$ cat config.mk
export PLATFORM = ihp-sg13g2
export DESIGN_NAME = pc_sequencer
export DESIGN_NICKNAME = d
export VERILOG_FILES = /design/src/rtl/pc_sequencer.sv
export SDC_FILE = /design/constraint.sdc
export NUM_CORES = 1
export LEC_CHECK = 0
export ABC_CLOCK_PERIOD_IN_PS = 2600
export BUFFER_PORTS_ARGS = -buffer_cell sg13g2_buf_2
export CAP_MARGIN = 5
export CORE_MARGIN = 20
export CORE_UTILIZATION = 52
export CTS_CLUSTER_SIZE = 8
export DETAILED_ROUTE_END_ITERATION = 10
export HOLD_SLACK_MARGIN = 0.06
export PLACE_DENSITY = 0.78
export SYNTH_ARGS = -nofsm -noshare
export SYNTH_HDL_FRONTEND = slang
export SYNTH_SLANG_ARGS = --single-unit
$ cat constraint.sdc
create_clock -name clk -period 2.6 [get_ports clk]
set_clock_uncertainty 0.2 [all_clocks]
set_input_delay 0.26 -clock clk [delete_from_list [all_inputs] [get_ports clk]]
set_output_delay 0.26 -clock clk [all_outputs]
set_load 0.02 [all_outputs]
$ cat src/rtl/pc_sequencer.sv
// pc_sequencer: parametrised next-PC sequencer with trap entry/return and double-fault halt.
// Define PC_ALIGN_CHECK_EN to trap on misaligned redirect targets instead of truncating them.
module pc_sequencer #(
    parameter int unsigned     XLEN         = 32,
    parameter logic [XLEN-1:0] RESET_VECTOR = '0,
    parameter logic [XLEN-1:0] TRAP_VECTOR  = XLEN'(256),
    parameter int unsigned     INC_BYTES    = 4
) (
    input  logic            clk,
    input  logic            rst,
    input  logic            pc_write,
    input  logic            isBranch,
    input  logic            isJump,
    input  logic            isJALR,
    input  logic            take_branch,
    input  logic [XLEN-1:0] immed,
    input  logic [XLEN-1:0] rs1_data,
    input  logic            trap_req,
    input  logic [3:0]      trap_cause,
    input  logic            mret,
    output logic [XLEN-1:0] pc,
    output logic [XLEN-1:0] next_pc,
    output logic [XLEN-1:0] epc,
    output logic [3:0]      cause,
    output logic            in_handler,
    output logic            halted,
    output logic            redirect,
    output logic            misalign
);

    typedef enum logic [1:0] {
        RUN     = 2'd0,
        HANDLER = 2'd1,
        HALT    = 2'd2
    } state_t;

    localparam logic [XLEN-1:0] INC  = XLEN'(INC_BYTES);
    localparam logic [XLEN-1:0] BIT0 = XLEN'(1);

    state_t          state_q;
    state_t          state_d;
    logic [XLEN-1:0] pc_q;
    logic [XLEN-1:0] epc_q;
    logic [XLEN-1:0] epc_d;
    logic [3:0]      cause_q;
    logic [3:0]      cause_d;
    logic            redirect_q;
    logic            redir_d;

    logic [XLEN-1:0] seq_pc;
    logic [XLEN-1:0] br_tgt;
    logic [XLEN-1:0] jalr_tgt;
    logic [XLEN-1:0] flow_tgt;
    logic [XLEN-1:0] flow_load;
    logic            br_sel;
    logic            flow_sel;
    logic            tgt_mis;

    logic            in_run;
    logic            in_hdl;
    logic            ev_fault;
    logic            ev_mret;
    logic            ev_flow;
    logic            take_trap;
    logic            dbl_fault;
    logic            ret_run;
    logic            do_flow;
    logic            do_seq;

    assign seq_pc   = pc_q + INC;
    assign br_tgt   = pc_q + immed;
    assign jalr_tgt = (rs1_data + immed) & ~BIT0;
    assign br_sel   = isJump | (isBranch & take_branch);
    assign flow_sel = br_sel | isJALR;
    assign flow_tgt = br_sel ? br_tgt : jalr_tgt;

`ifdef PC_ALIGN_CHECK_EN
    assign tgt_mis   = flow_sel & (flow_tgt[1:0] != 2'b00);
    assign flow_load = flow_tgt;
`else
    localparam logic [XLEN-1:0] LOW2 = XLEN'(3);
    assign tgt_mis   = 1'b0;
    assign flow_load = flow_tgt & ~LOW2;
`endif

    assign in_run = (state_q == RUN);
    assign in_hdl = (state_q == HANDLER);

    // Priority: trap_req > misalign > mret > branch/jal > jalr > seq
    assign ev_fault  = trap_req | tgt_mis;
    assign ev_mret   = ~ev_fault & mret;
    assign ev_flow   = ~ev_fault & ~mret & flow_sel;
    assign take_trap = in_run & (ev_fault | ev_mret);
    assign dbl_fault = in_hdl & ev_fault;
    assign ret_run   = in_hdl & ev_mret;
    assign do_flow   = (in_run | in_hdl) & ev_flow;
    assign do_seq    = (in_run | in_hdl) & ~ev_fault & ~mret & ~flow_sel;

    // State register
    always_ff @(posedge clk or posedge rst) begin
        if (rst) begin
            state_q    <= RUN;
            pc_q       <= RESET_VECTOR;
            epc_q      <= '0;
            cause_q    <= 4'h0;
            redirect_q <= 1'b0;
        end else begin
            redirect_q <= pc_write & redir_d;
            if (pc_write) begin
                state_q <= state_d;
                pc_q    <= next_pc;
                epc_q   <= epc_d;
                cause_q <= cause_d;
            end
        end
    end

    // Next-state logic
    always_comb begin
        state_d = state_q;
        unique case (1'b1)
            take_trap: state_d = HANDLER;
            dbl_fault: state_d = HALT;
            ret_run:   state_d = RUN;
            default:   state_d = state_q;
        endcase
    end

    // Output / datapath logic
    always_comb begin
        next_pc = pc_q;
        epc_d   = epc_q;
        cause_d = cause_q;
        redir_d = 1'b0;
        unique case (1'b1)
            take_trap: begin
                next_pc = TRAP_VECTOR;
                epc_d   = pc_q;
                redir_d = 1'b1;
                if (trap_req)
                    cause_d = trap_cause;
                else if (tgt_mis)
                    cause_d = 4'h0;
                else
                    cause_d = 4'h2;
            end
            dbl_fault: next_pc = pc_q;
            ret_run: begin
                next_pc = epc_q;
                redir_d = 1'b1;
            end
            do_flow: begin
                next_pc = flow_load;
                redir_d = 1'b1;
            end
            do_seq:  next_pc = seq_pc;
            default: next_pc = pc_q;
        endcase
    end

    assign pc         = pc_q;
    assign epc        = epc_q;
    assign cause      = cause_q;
    assign redirect   = redirect_q;
    assign in_handler = in_hdl;
    assign halted     = (state_q == HALT);
    assign misalign   = tgt_mis & ~halted;

endmodule
==> results of run 1 <==
final cells by class:
class | instances | area [µm²] | share of cell area
repair buffers | 526 | 4680 | 0.253
clock inverters | 9 | 49.0 | 0.00264
inverters | 67 | 367 | 0.0198
flip-flops and latches | 71 | 3480 | 0.188
tie cells | 1 | 7.26 | 0.000392
multi-input cells | 836 | 9200 | 0.496
clock buffers | 17 | 749 | 0.0404
routing by layer:
metal,global-route usage,vias to the layer above,part of all wire
Metal1,-,4701,-
Metal2,0.325,4420,0.47
Metal3,0.203,659,0.43
Metal4,0.00563,12,0.097
Metal5,0,-,0.0031
timing repair:
item,4_1_cts,5_1_grt
endpoints found under the setup margin,39,46
pin swaps,66,65
hold buffers,5,0
endpoints found under the hold margin,6,0
cloned,0,0
gates resized for setup,37,43
setup buffers,49,28
critical path: stages (launching register included):
cell and delay (ns):
dfrbpq_2 0.18, a221oi_1 0.20, buf_1 0.13, a21oi_2 0.04, o21ai_1 0.10, buf_2 0.12
a21oi_2 0.07, o21ai_1 0.19, buf_1 0.12, a21o_2 0.13, buf_2 0.09, a22oi_1 0.08
nor4_2 0.19, a21oi_2 0.07, a221oi_1 0.23, buf_1 0.13, nor2_2 0.03, a21oi_2 0.07
or3_1 0.11, nand4_1 0.15, nand2_2 0.08, buf_8 0.08
layout by cell type, fill, tap and decap left out, types with 17 or more instances in the layout:
master,n
a21o_1,32
a21oi_1,55
a21oi_2,23
a221oi_1,45
a22oi_1,26
and2_1,23
buf_1,289
buf_16,19
buf_2,208
buf_8,20
dfrbpq_1,70
inv_1,75
mux2_1,56
nand2_1,85
nand3_1,30
nor2_1,79
nor3_1,26
o21ai_1,124
or2_1,17
xnor2_1,76
xor2_1,32
worst paths after layout:
check                                      from  cells after the start                      to
setup / recovery              pc[4]$_DFFE_PP0P_                     21             next_pc[27]
hold reg to reg            cause[2]$_DFFE_PP0P_                      2    cause[2]$_DFFE_PP0P_
setup reg to reg              pc[4]$_DFFE_PP0P_                     21      pc[27]$_DFFE_PP0P_
hold / removal                             mret                      5  state_q[0]$_DFFE_PP0P_
max in group asynchronous                   rst                      4      epc[8]$_DFFE_PP0P_
min in group asynchronous                   rst                      3       pc[1]$_DFFE_PP0P_
cell families after synthesis:
group | count (synthesis) | share of synthesized area
muxes | 56 | 0.0731
other | 1 | 0.000522
DFF | 71 | 0.250
and+or+nand+nor | 364 | 0.231
xor gates and xnor gates | 108 | 0.113
buffers and inverters | 183 | 0.100
AOI/OAI and AO/OA | 308 | 0.233
through the flow:
step                hold slack (ns)   util  setup TNS [ns]
global placement             0.0888  0.647           -9.86
floorplan                     0.136      -           -2.46
CTS                          0.0812  0.706          -12.12
finish                       0.0904  0.715          -16.55
detailed placement           0.0901  0.647          -13.55
global route                  0.120  0.715          -23.68
power by group through the flow:
stage	registers, W	clock network, W	logic [W]
final	0.00179	0.00135	0.00239
after detailed placement	0.00180	0	0.00209
after global placement	0.00180	0	0.00204
after CTS	0.00179	0.00135	0.00226
after floorplan	0.00181	0	0.00135
after global routing	0.00181	0.00140	0.00258
flip-flops by register name, indices dropped and copies added, names as in the netlist:
| signal | flops |
|---|---|
| pc | 32 |
| state_q | 2 |
| epc | 32 |
| cause | 4 |
| redirect | 1 |
==> qor.yml, run 1 <==
finish:
  area.growth.synth_to_final_pct: 33.2
  layout-drive-gt1-share: 0.191
  layoutNonFillerInstCount: 1527
  fin_area_um2: 18500
  fin_nets: 1597
  fillerInstances: 1250
  n_antenna_cell: 0
drt:
  wl_per_cell_um: 27.8
  dr.pass1.iters: 5
  wl_metal3_um: 18400
  routed-wl-metal4_um: 4100
  vias_per_cell: 6.41
  ant_nets: 0
  wl_metal2_um: 19800
  wl_um: 42400
  vias: 9792
  drc: 0
  drt_iter0_drc: 951
cts:
  clk_pin_slew_ns: 0.03
  cts_tree: "done"
  cts_buffers: 17
  clkLatencyLatePin_ns: 0.30
  cts_buffer_depth: 2
  cts.sinks: 71
  root_buffer: "buf_8"
  cts_max_level: 4
sta:
  final-setup-viol-count: 44
  timing.final.crit_period_ns: 3.36
  max_freq_mhz: 298
  relSlewSlack: 0.825
  rsz0062_at_grt: "yes"
  period_share: 1.29
  report.final.slew_viol_count: 0
  finalHoldViolCount: 0
  setup_slack_ns: -0.759
  drv_fanout: 1
  worst_pin_slew_ns: 0.438
worst_setup_path:
  worst-path-max-fanout: 3
  required_ns: 2.14
  critPathKind: "flip-flop to output pin"
  startpoint_type: "flip-flop"
  endpoint_kind: "output pin"
  r2r_slack_ns: -0.36
  arrival_ns: 2.90
floorplanning:
  io_pins: 181
  die_x_um: 204
  core_area_um2: 25900
  initial_core_util: 0.537
  die-area_um2: 41400
  taps: 0
  rows: 42
  die_h_um: 204
power:
  p_leak_nw: 595
  vdd_drop_max_v: 0.0133
  clockPowerShare: 0.244
  power_w: 0.00554
  switchingPower_w: 0.00188
  p_int_w: 0.00366
  swShare: 0.339
  share_comb_of_total_power: 0.432
  p_seq_frac: 0.324
  power.density_nw_per_um2: 299
synthesis:
  synth_seq_cells: 71
  synth_top_cell_by_area: "dfrbpq_1"
  synth_area_per_cell_um2: 12.7
  syn-num-nets: 1168
  netlist_top_cells_count: "o21ai_1, buf_1, nand2_1, nor2_1, xnor2_1"
  ys_top_cells_by_area: "dfrbpq_1, o21ai_1, xnor2_1"
  synth_ff_type: "dfrbpq_1"
  ys_types: 33
  synth.most_common_cell: "o21ai_1"
  netlist_area_um2: 13900
  ys_warn_count: 1
  synth_cells: 1091
  ys_seq_area_frac: 0.250
  synth_top_area_frac: 0.250
global_routing:
  globalRouteOverflowTotal: 0
  grtUsageTotal: 0.130
  grt_pass1_vias: 9227
  antenna_found_initial: 0
  grt_start_max_net_pins: 17
  grt_pass1_wl_um: 63200
placement:
  gp_congestion: 0.580
  preCtsSetupSlack_ns: -0.525
  port_buffers: 179
  dp_cells: 1453
  dp_hpwl_um: 32400
  place_area_um2: 16800
run:
  drv_cap: 0
run_status:
  failed_checks: "max-fanout violations, negative setup slack"
  outcome: "finished, violations left"
hold_path:
  hold_path.class: "primary input to flip-flop"
Note: power is estimated with default switching activity, not from simulation.
==> run 2: changes to the inputs <==
--- a/config.mk
+++ b/config.mk
@@ -14,6 +14,9 @@
 export DETAILED_ROUTE_END_ITERATION = 10
 export HOLD_SLACK_MARGIN = 0.06
 export PLACE_DENSITY = 0.78
+export REMOVE_ABC_BUFFERS = 1
+export SLEW_MARGIN = 20
 export SYNTH_ARGS = -nofsm -noshare
 export SYNTH_HDL_FRONTEND = slang
 export SYNTH_SLANG_ARGS = --single-unit
+export TNS_END_PERCENT = 10
==> run 2 against run 1 <==
The run still ends with max-fanout violations, negative setup slack unresolved. Critical path depth rose by 3. Setup slack improved by 0.096 ns. Sequential share of layout area rose by 0.33 points. Worst hold slack improved by 0.0069 ns. Combinational power fell by 8%. Cell area fell by 1.7%. Fmax rose by 2.9%. Critical path type is now flip-flop to flip-flop.
==> qor.yml, run 2 (synthesis results as in run 1) <==
worst_setup_path:
  r2r_slack_ns: -0.66
  startpoint_type: "flip-flop"
  path_cells: "a221oi_1 -> a221oi_1 -> o21ai_1 -> buf_2 -> a21oi_2 -> o21ai_1 -> buf_1 -> a21o_2 -> nand3_1 -> a21o_1 -> a22oi_1 -> a221oi_1 -> nand3b_1 -> o21ai_1 -> xor2_1 -> o21ai_1 -> buf_1 -> buf_1 -> buf_1 -> buf_1 -> buf_1 -> buf_1 -> buf_1 -> mux2_1"
  slowest_delay_ns: 0.20
  worst-path-max-fanout: 4
  required_ns: 2.58
  critical_path.top_delay_family: "compound AO/OA/AOI/OAI gates"
  startpoint: "pc[4]$_DFFE_PP0P_"
  cp_common_cell: "buf_1"
  path_buf_inv: 9
  cp_slowest_cell: "dfrbpq_2"
  endpoint_kind: "flip-flop"
  critPathKind: "flip-flop to flip-flop"
  arrival_ns: 3.24
  reg2reg_from: "pc[4]$_DFFE_PP0P_"
placement:
  preCtsSetupSlack_ns: -0.512
  gp_congestion: 0.575
  port_buffers: 179
  place_area_um2: 16900
  dp_hpwl_um: 32500
run_status:
  failed_checks: "max-fanout violations, negative setup slack"
  outcome: "finished, violations left"
sta:
  worst_pin_slew_ns: 0.445
  final-setup-viol-count: 40
  report.final.slew_viol_count: 0
  drv_fanout: 1
  timing.final.crit_period_ns: 3.26
  fin_setup_tns_ns: -13.09
  rsz0062_at_grt: "yes"
  relSlewSlack: 0.822
  max_freq_mhz: 306
  finalHoldViolCount: 0
  setup_slack_ns: -0.663
  period_share: 1.26
finish:
  area.growth.synth_to_final_pct: 31.0
  fin_area_um2: 18200
  layout-drive-gt1-share: 0.169
  most-common-layout-cells: "buf_1, buf_2, o21ai_1, nand2_1, nor2_1"
  fin_nets: 1611
  final_common_cell: "buf_1"
  fillerInstances: 1304
  n_antenna_cell: 0
drt:
  vias: 9495
  wl_um: 40300
  ant_nets: 0
  dr.pass1.iters: 4
  vias_per_cell: 6.16
  drt_iter0_drc: 770
  drc: 0
  wl_per_cell_um: 26.1
floorplanning:
  rows: 42
  core_area_um2: 25900
  die_h_um: 204
  die_x_um: 204
  die-area_um2: 41400
  taps: 0
  initial_core_util: 0.537
  io_pins: 181
power:
  power.density_nw_per_um2: 293
  swShare: 0.334
  p_leak_nw: 594
  share_comb_of_total_power: 0.412
  clockPowerShare: 0.251
  vdd_drop_max_v: 0.00566
  p_seq_frac: 0.337
  switchingPower_w: 0.00178
  p_int_w: 0.00356
hold_path:
  hold_start: "cause[0]$_DFFE_PP0P_"
  hold_path.class: "flip-flop to flip-flop"
global_routing:
  grt_pass1_vias: 9120
  grt_pass1_wl_um: 61700
  grt_start_max_net_pins: 17
  grtUsageTotal: 0.126
  antenna_found_initial: 0
  globalRouteOverflowTotal: 0
cts:
  root_buffer: "buf_8"
  cts_tree: "done"
  cts_max_level: 4
  cts.sinks: 71
  cts_buffer_depth: 2
  clkLatencyLatePin_ns: 0.30
  clk_pin_slew_ns: 0.03
  cts_buffers: 17
run:
  drv_cap: 0
-- run 2: cell count changes in the layout (fill, tap and decap cells not counted), sizes merged --
cell / delta
buf: +9
dlygate4sd3: +5
-- run 2: worst reg2reg max path, delay by kind of cell (launching register included) --
kind / cells / stage delay [ns]
flip-flops: 1 / 0.20
XOR/XNOR: 1 / 0.11
AO/OA/AOI/OAI: 11 / 1.49
AND/OR/NAND/NOR: 2 / 0.30
multiplexers: 1 / 0.08
buffers and inverters: 9 / 0.78
-- run 2: path summary, 6_finish.rpt --
check | endpoint | depth (start not counted)
max in group asynchronous | pc[6]$_DFFE_PP0P_ | 6
hold / removal | cause[0]$_DFFE_PP0P_ | 2
hold reg to reg | cause[0]$_DFFE_PP0P_ | 2
min in group asynchronous | epc[26]$_DFFE_PP0P_ | 3
setup / recovery | pc[31]$_DFFE_PP0P_ | 24
setup reg to reg | pc[31]$_DFFE_PP0P_ | 24
-- run 2: final cells by class --
class,instances,area [µm²],area share
clock buffers,17,749,0.0411
inverters,67,365,0.0200
flip-flops and latches,71,3480,0.191
clock inverters,9,49.0,0.00269
tie cells,1,7.26,0.000398
multi-input cells,836,9140,0.502
repair buffers,540,4430,0.243
-- run 2: per-layer routing --
metal | GRT usage | wire, µm | up-vias
Metal5 | 0 | 4 | -
Metal4 | 0.00563 | 2520 | 2
Metal3 | 0.200 | 17800 | 427
Metal2 | 0.313 | 19900 | 4331
Metal1 | - | - | 4735
-- run 2: metrics by stage --
stage	total power, W	util	cells	hold slack [ns]
after floorplan	0.00301	-	975	0.110
after global placement	0.00383	0.653	1480	0.0885
after detailed placement	0.00388	0.653	1480	0.0938
after CTS	0.00529	0.697	1530	0.0967
after global routing	0.00561	0.703	1541	0.122
final	0.00534	0.703	1541	0.0973
-- run 2: power by group through the flow --
stage	Sequential (W)	Combinational, W	Clock [W]
finish	0.00180	0.00220	0.00134
global route	0.00182	0.00240	0.00140
CTS	0.00180	0.00214	0.00135
detailed placement	0.00181	0.00208	0
global placement	0.00180	0.00203	0
floorplan	0.00195	0.00106	0
-- run 2: what timing repair did --
action | in CTS | in global routing
hold buffers | 10 | 0
pin swaps | 37 | 38
setup endpoints to repair | 39 | 44
setup buffers | 14 | 12
hold endpoints to repair | 8 | 0
gates cloned | 0 | 0
resized for setup | 21 | 14
==> run 3: changes to the inputs <==
--- a/config.mk
+++ b/config.mk
@@ -5,7 +5,7 @@
 export SDC_FILE = /design/constraint.sdc
 export NUM_CORES = 1
 export LEC_CHECK = 0
-export ABC_CLOCK_PERIOD_IN_PS = 2600
+export ABC_CLOCK_PERIOD_IN_PS = 2900
 export BUFFER_PORTS_ARGS = -buffer_cell sg13g2_buf_2
 export CAP_MARGIN = 5
 export CORE_MARGIN = 20
==> constraint.sdc (replaced) <==
create_clock -name clk -period 2.9 [get_ports clk]
set_clock_uncertainty 0.2 [all_clocks]
set_input_delay 0.29 -clock clk [delete_from_list [all_inputs] [get_ports clk]]
set_output_delay 0.29 -clock clk [all_outputs]
set_load 0.02 [all_outputs]
==> run 3 against run 2 <==
The run still ends with max-fanout violations, negative setup slack unresolved. Sequential share of layout area grew 0.98 points. Via count shrank 5.0%. Clock-buffer cell count unchanged. Total power shrank 13%. Sequential power shrank 10%. Cell area is 4.9% lower. First-iteration DRC count down 23%. Global-route usage fell by 0.21 points.
==> qor.yml, run 3 (synthesis results as in run 1) <==
cts:
  cts.sinks: 71
  cts_max_level: 4
  root_buffer: "buf_8"
  cts_buffers: 17
  cts_tree: "done"
  clk_pin_slew_ns: 0.03
  cts_buffer_depth: 2
  clkLatencyLatePin_ns: 0.30
finish:
  fin_util: 0.669
  layoutNonFillerInstCount: 1423
  final_common_cell: "buf_2"
  area.growth.synth_to_final_pct: 24.6
  layout-drive-gt1-share: 0.178
  fin_nets: 1493
  n_antenna_cell: 0
  most-common-layout-cells: "buf_2, buf_1, o21ai_1, nand2_1, nor2_1"
sta:
  rsz0062_at_grt: "yes"
  worst_pin_slew_ns: 0.416
  timing.final.crit_period_ns: 3.25
  setup_slack_ns: -0.353
  period_share: 1.12
  hold-worst-slack_ns: 0.107
  max_freq_mhz: 307
  drv_fanout: 1
  finalHoldViolCount: 0
  report.final.slew_viol_count: 0
  relSlewSlack: 0.834
  final-setup-viol-count: 19
drt:
  vias_per_cell: 6.34
  vias: 9016
  ant_nets: 0
  drc: 0
  wl_per_cell_um: 27.5
  dr.pass1.iters: 5
  drt_iter0_drc: 595
  wl_um: 39200
run:
  drv_cap: 0
hold_path:
  hold_path.class: "flip-flop to flip-flop"
floorplanning:
  io_pins: 181
  rows: 42
  core_area_um2: 25900
  die-area_um2: 41400
  taps: 0
  die_h_um: 204
  initial_core_util: 0.537
  die_x_um: 204
placement:
  dp_hpwl_um: 31700
  dp_cells: 1379
  port_buffers: 179
  gp_congestion: 0.584
global_routing:
  grtUsageTotal: 0.124
  globalRouteOverflowTotal: 0
  grt_start_max_net_pins: 17
  antenna_found_initial: 0
  grt_pass1_wl_um: 60300
  grt_pass1_vias: 8875
power:
  vdd_drop_max_v: 0.00894
  power.density_nw_per_um2: 269
  p_leak_nw: 645
worst_setup_path:
  required_ns: 2.41
  arrival_ns: 2.76
  endpoint_kind: "output pin"
  worst-path-max-fanout: 7
  critPathKind: "flip-flop to output pin"
  startpoint_type: "flip-flop"
run_status:
  failed_checks: "max-fanout violations, negative setup slack"
  outcome: "finished, violations left"
[run 3: cell types whose count changed in the layout (fill, tap and decap cells not counted), moves of 2 or more]
cell     before  now
nand2_2       4    2
a21oi_2      17   13
nand2_1      87   89
buf_2       208  206
buf_1       319  203
a21oi_1      61   65
[run 3: metrics by stage]
stage | setup TNS, ns | power (W) | worst slack (ns) | instance area [µm²]
after floorplan | 0 | 0.00270 | 0.0276 | 12900
after global placement | -0.871 | 0.00336 | -0.112 | 16200
after detailed placement | -1.77 | 0.00341 | -0.179 | 16200
after CTS | -3.73 | 0.00464 | -0.349 | 17200
after global routing | -8.46 | 0.00492 | -0.559 | 17300
final | -4.16 | 0.00467 | -0.353 | 17300
[run 3: final timing paths]
path / startpoint / to / slack, ns / cells after the start
max in group asynchronous: rst / pc[6]$_DFFE_PP0P_ / 1.64 / 5
worst min register to register: cause[1]$_DFFE_PP0P_ / cause[1]$_DFFE_PP0P_ / 0.11 / 2
worst max-delay path: pc[2]$_DFFE_PP0P_ / next_pc[31] / -0.35 / 17
min in group asynchronous: rst / cause[3]$_DFFE_PP0P_ / 0.16 / 2
worst max register to register: pc[2]$_DFFE_PP0P_ / pc[28]$_DFFE_PP0P_ / 0.05 / 19
worst min-delay path: cause[1]$_DFFE_PP0P_ / cause[1]$_DFFE_PP0P_ / 0.11 / 2
[run 3: repair_timing]
action	4_1_cts	5_1_grt
pin swaps	21	19
hold endpoints to repair	5	0
hold buffers	9	0
setup endpoints to repair	18	33
gates resized for setup	17	12
setup buffers	3	6
[run 3: worst max-delay path: stages, from the launching register on]
cell and delay [ns]:
dfrbpq_2 0.20, buf_1 0.09, buf_8 0.08, and3_2 0.15
and4_1 0.19, and4_1 0.19, and3_1 0.14, nand3_1 0.15
nor3_2 0.11, and4_1 0.21, and2_1 0.13, and2_1 0.11
and4_1 0.18, and2_1 0.13, a21o_1 0.12, a22oi_1 0.06
o21ai_1 0.07, buf_2 0.14
[run 3: cell type report]
type | instances | area (µm²)
tie cells | 1 | 7.26
clock buffers | 17 | 749
flip-flops and latches | 71 | 3480
clock inverters | 9 | 49.0
fillers | 1353 | 8570
multi-input cells | 836 | 9110
inverters | 67 | 365
repair buffers | 422 | 3570
[run 3: report_power, final]
part / switching, W / internal (W)
clock network: 0.000359 / 0.000834
logic: 0.00106 / 0.000798
registers: 0.000120 / 0.00150
total: 0.00154 / 0.00313
[run 3: metal layers]
metal	wire length, µm	vias to the layer above	GRT usage
Metal5	147	-	0
Metal4	2280	16	0.00403
Metal3	17600	368	0.201
Metal2	19200	4149	0.303
Metal1	-	4483	-
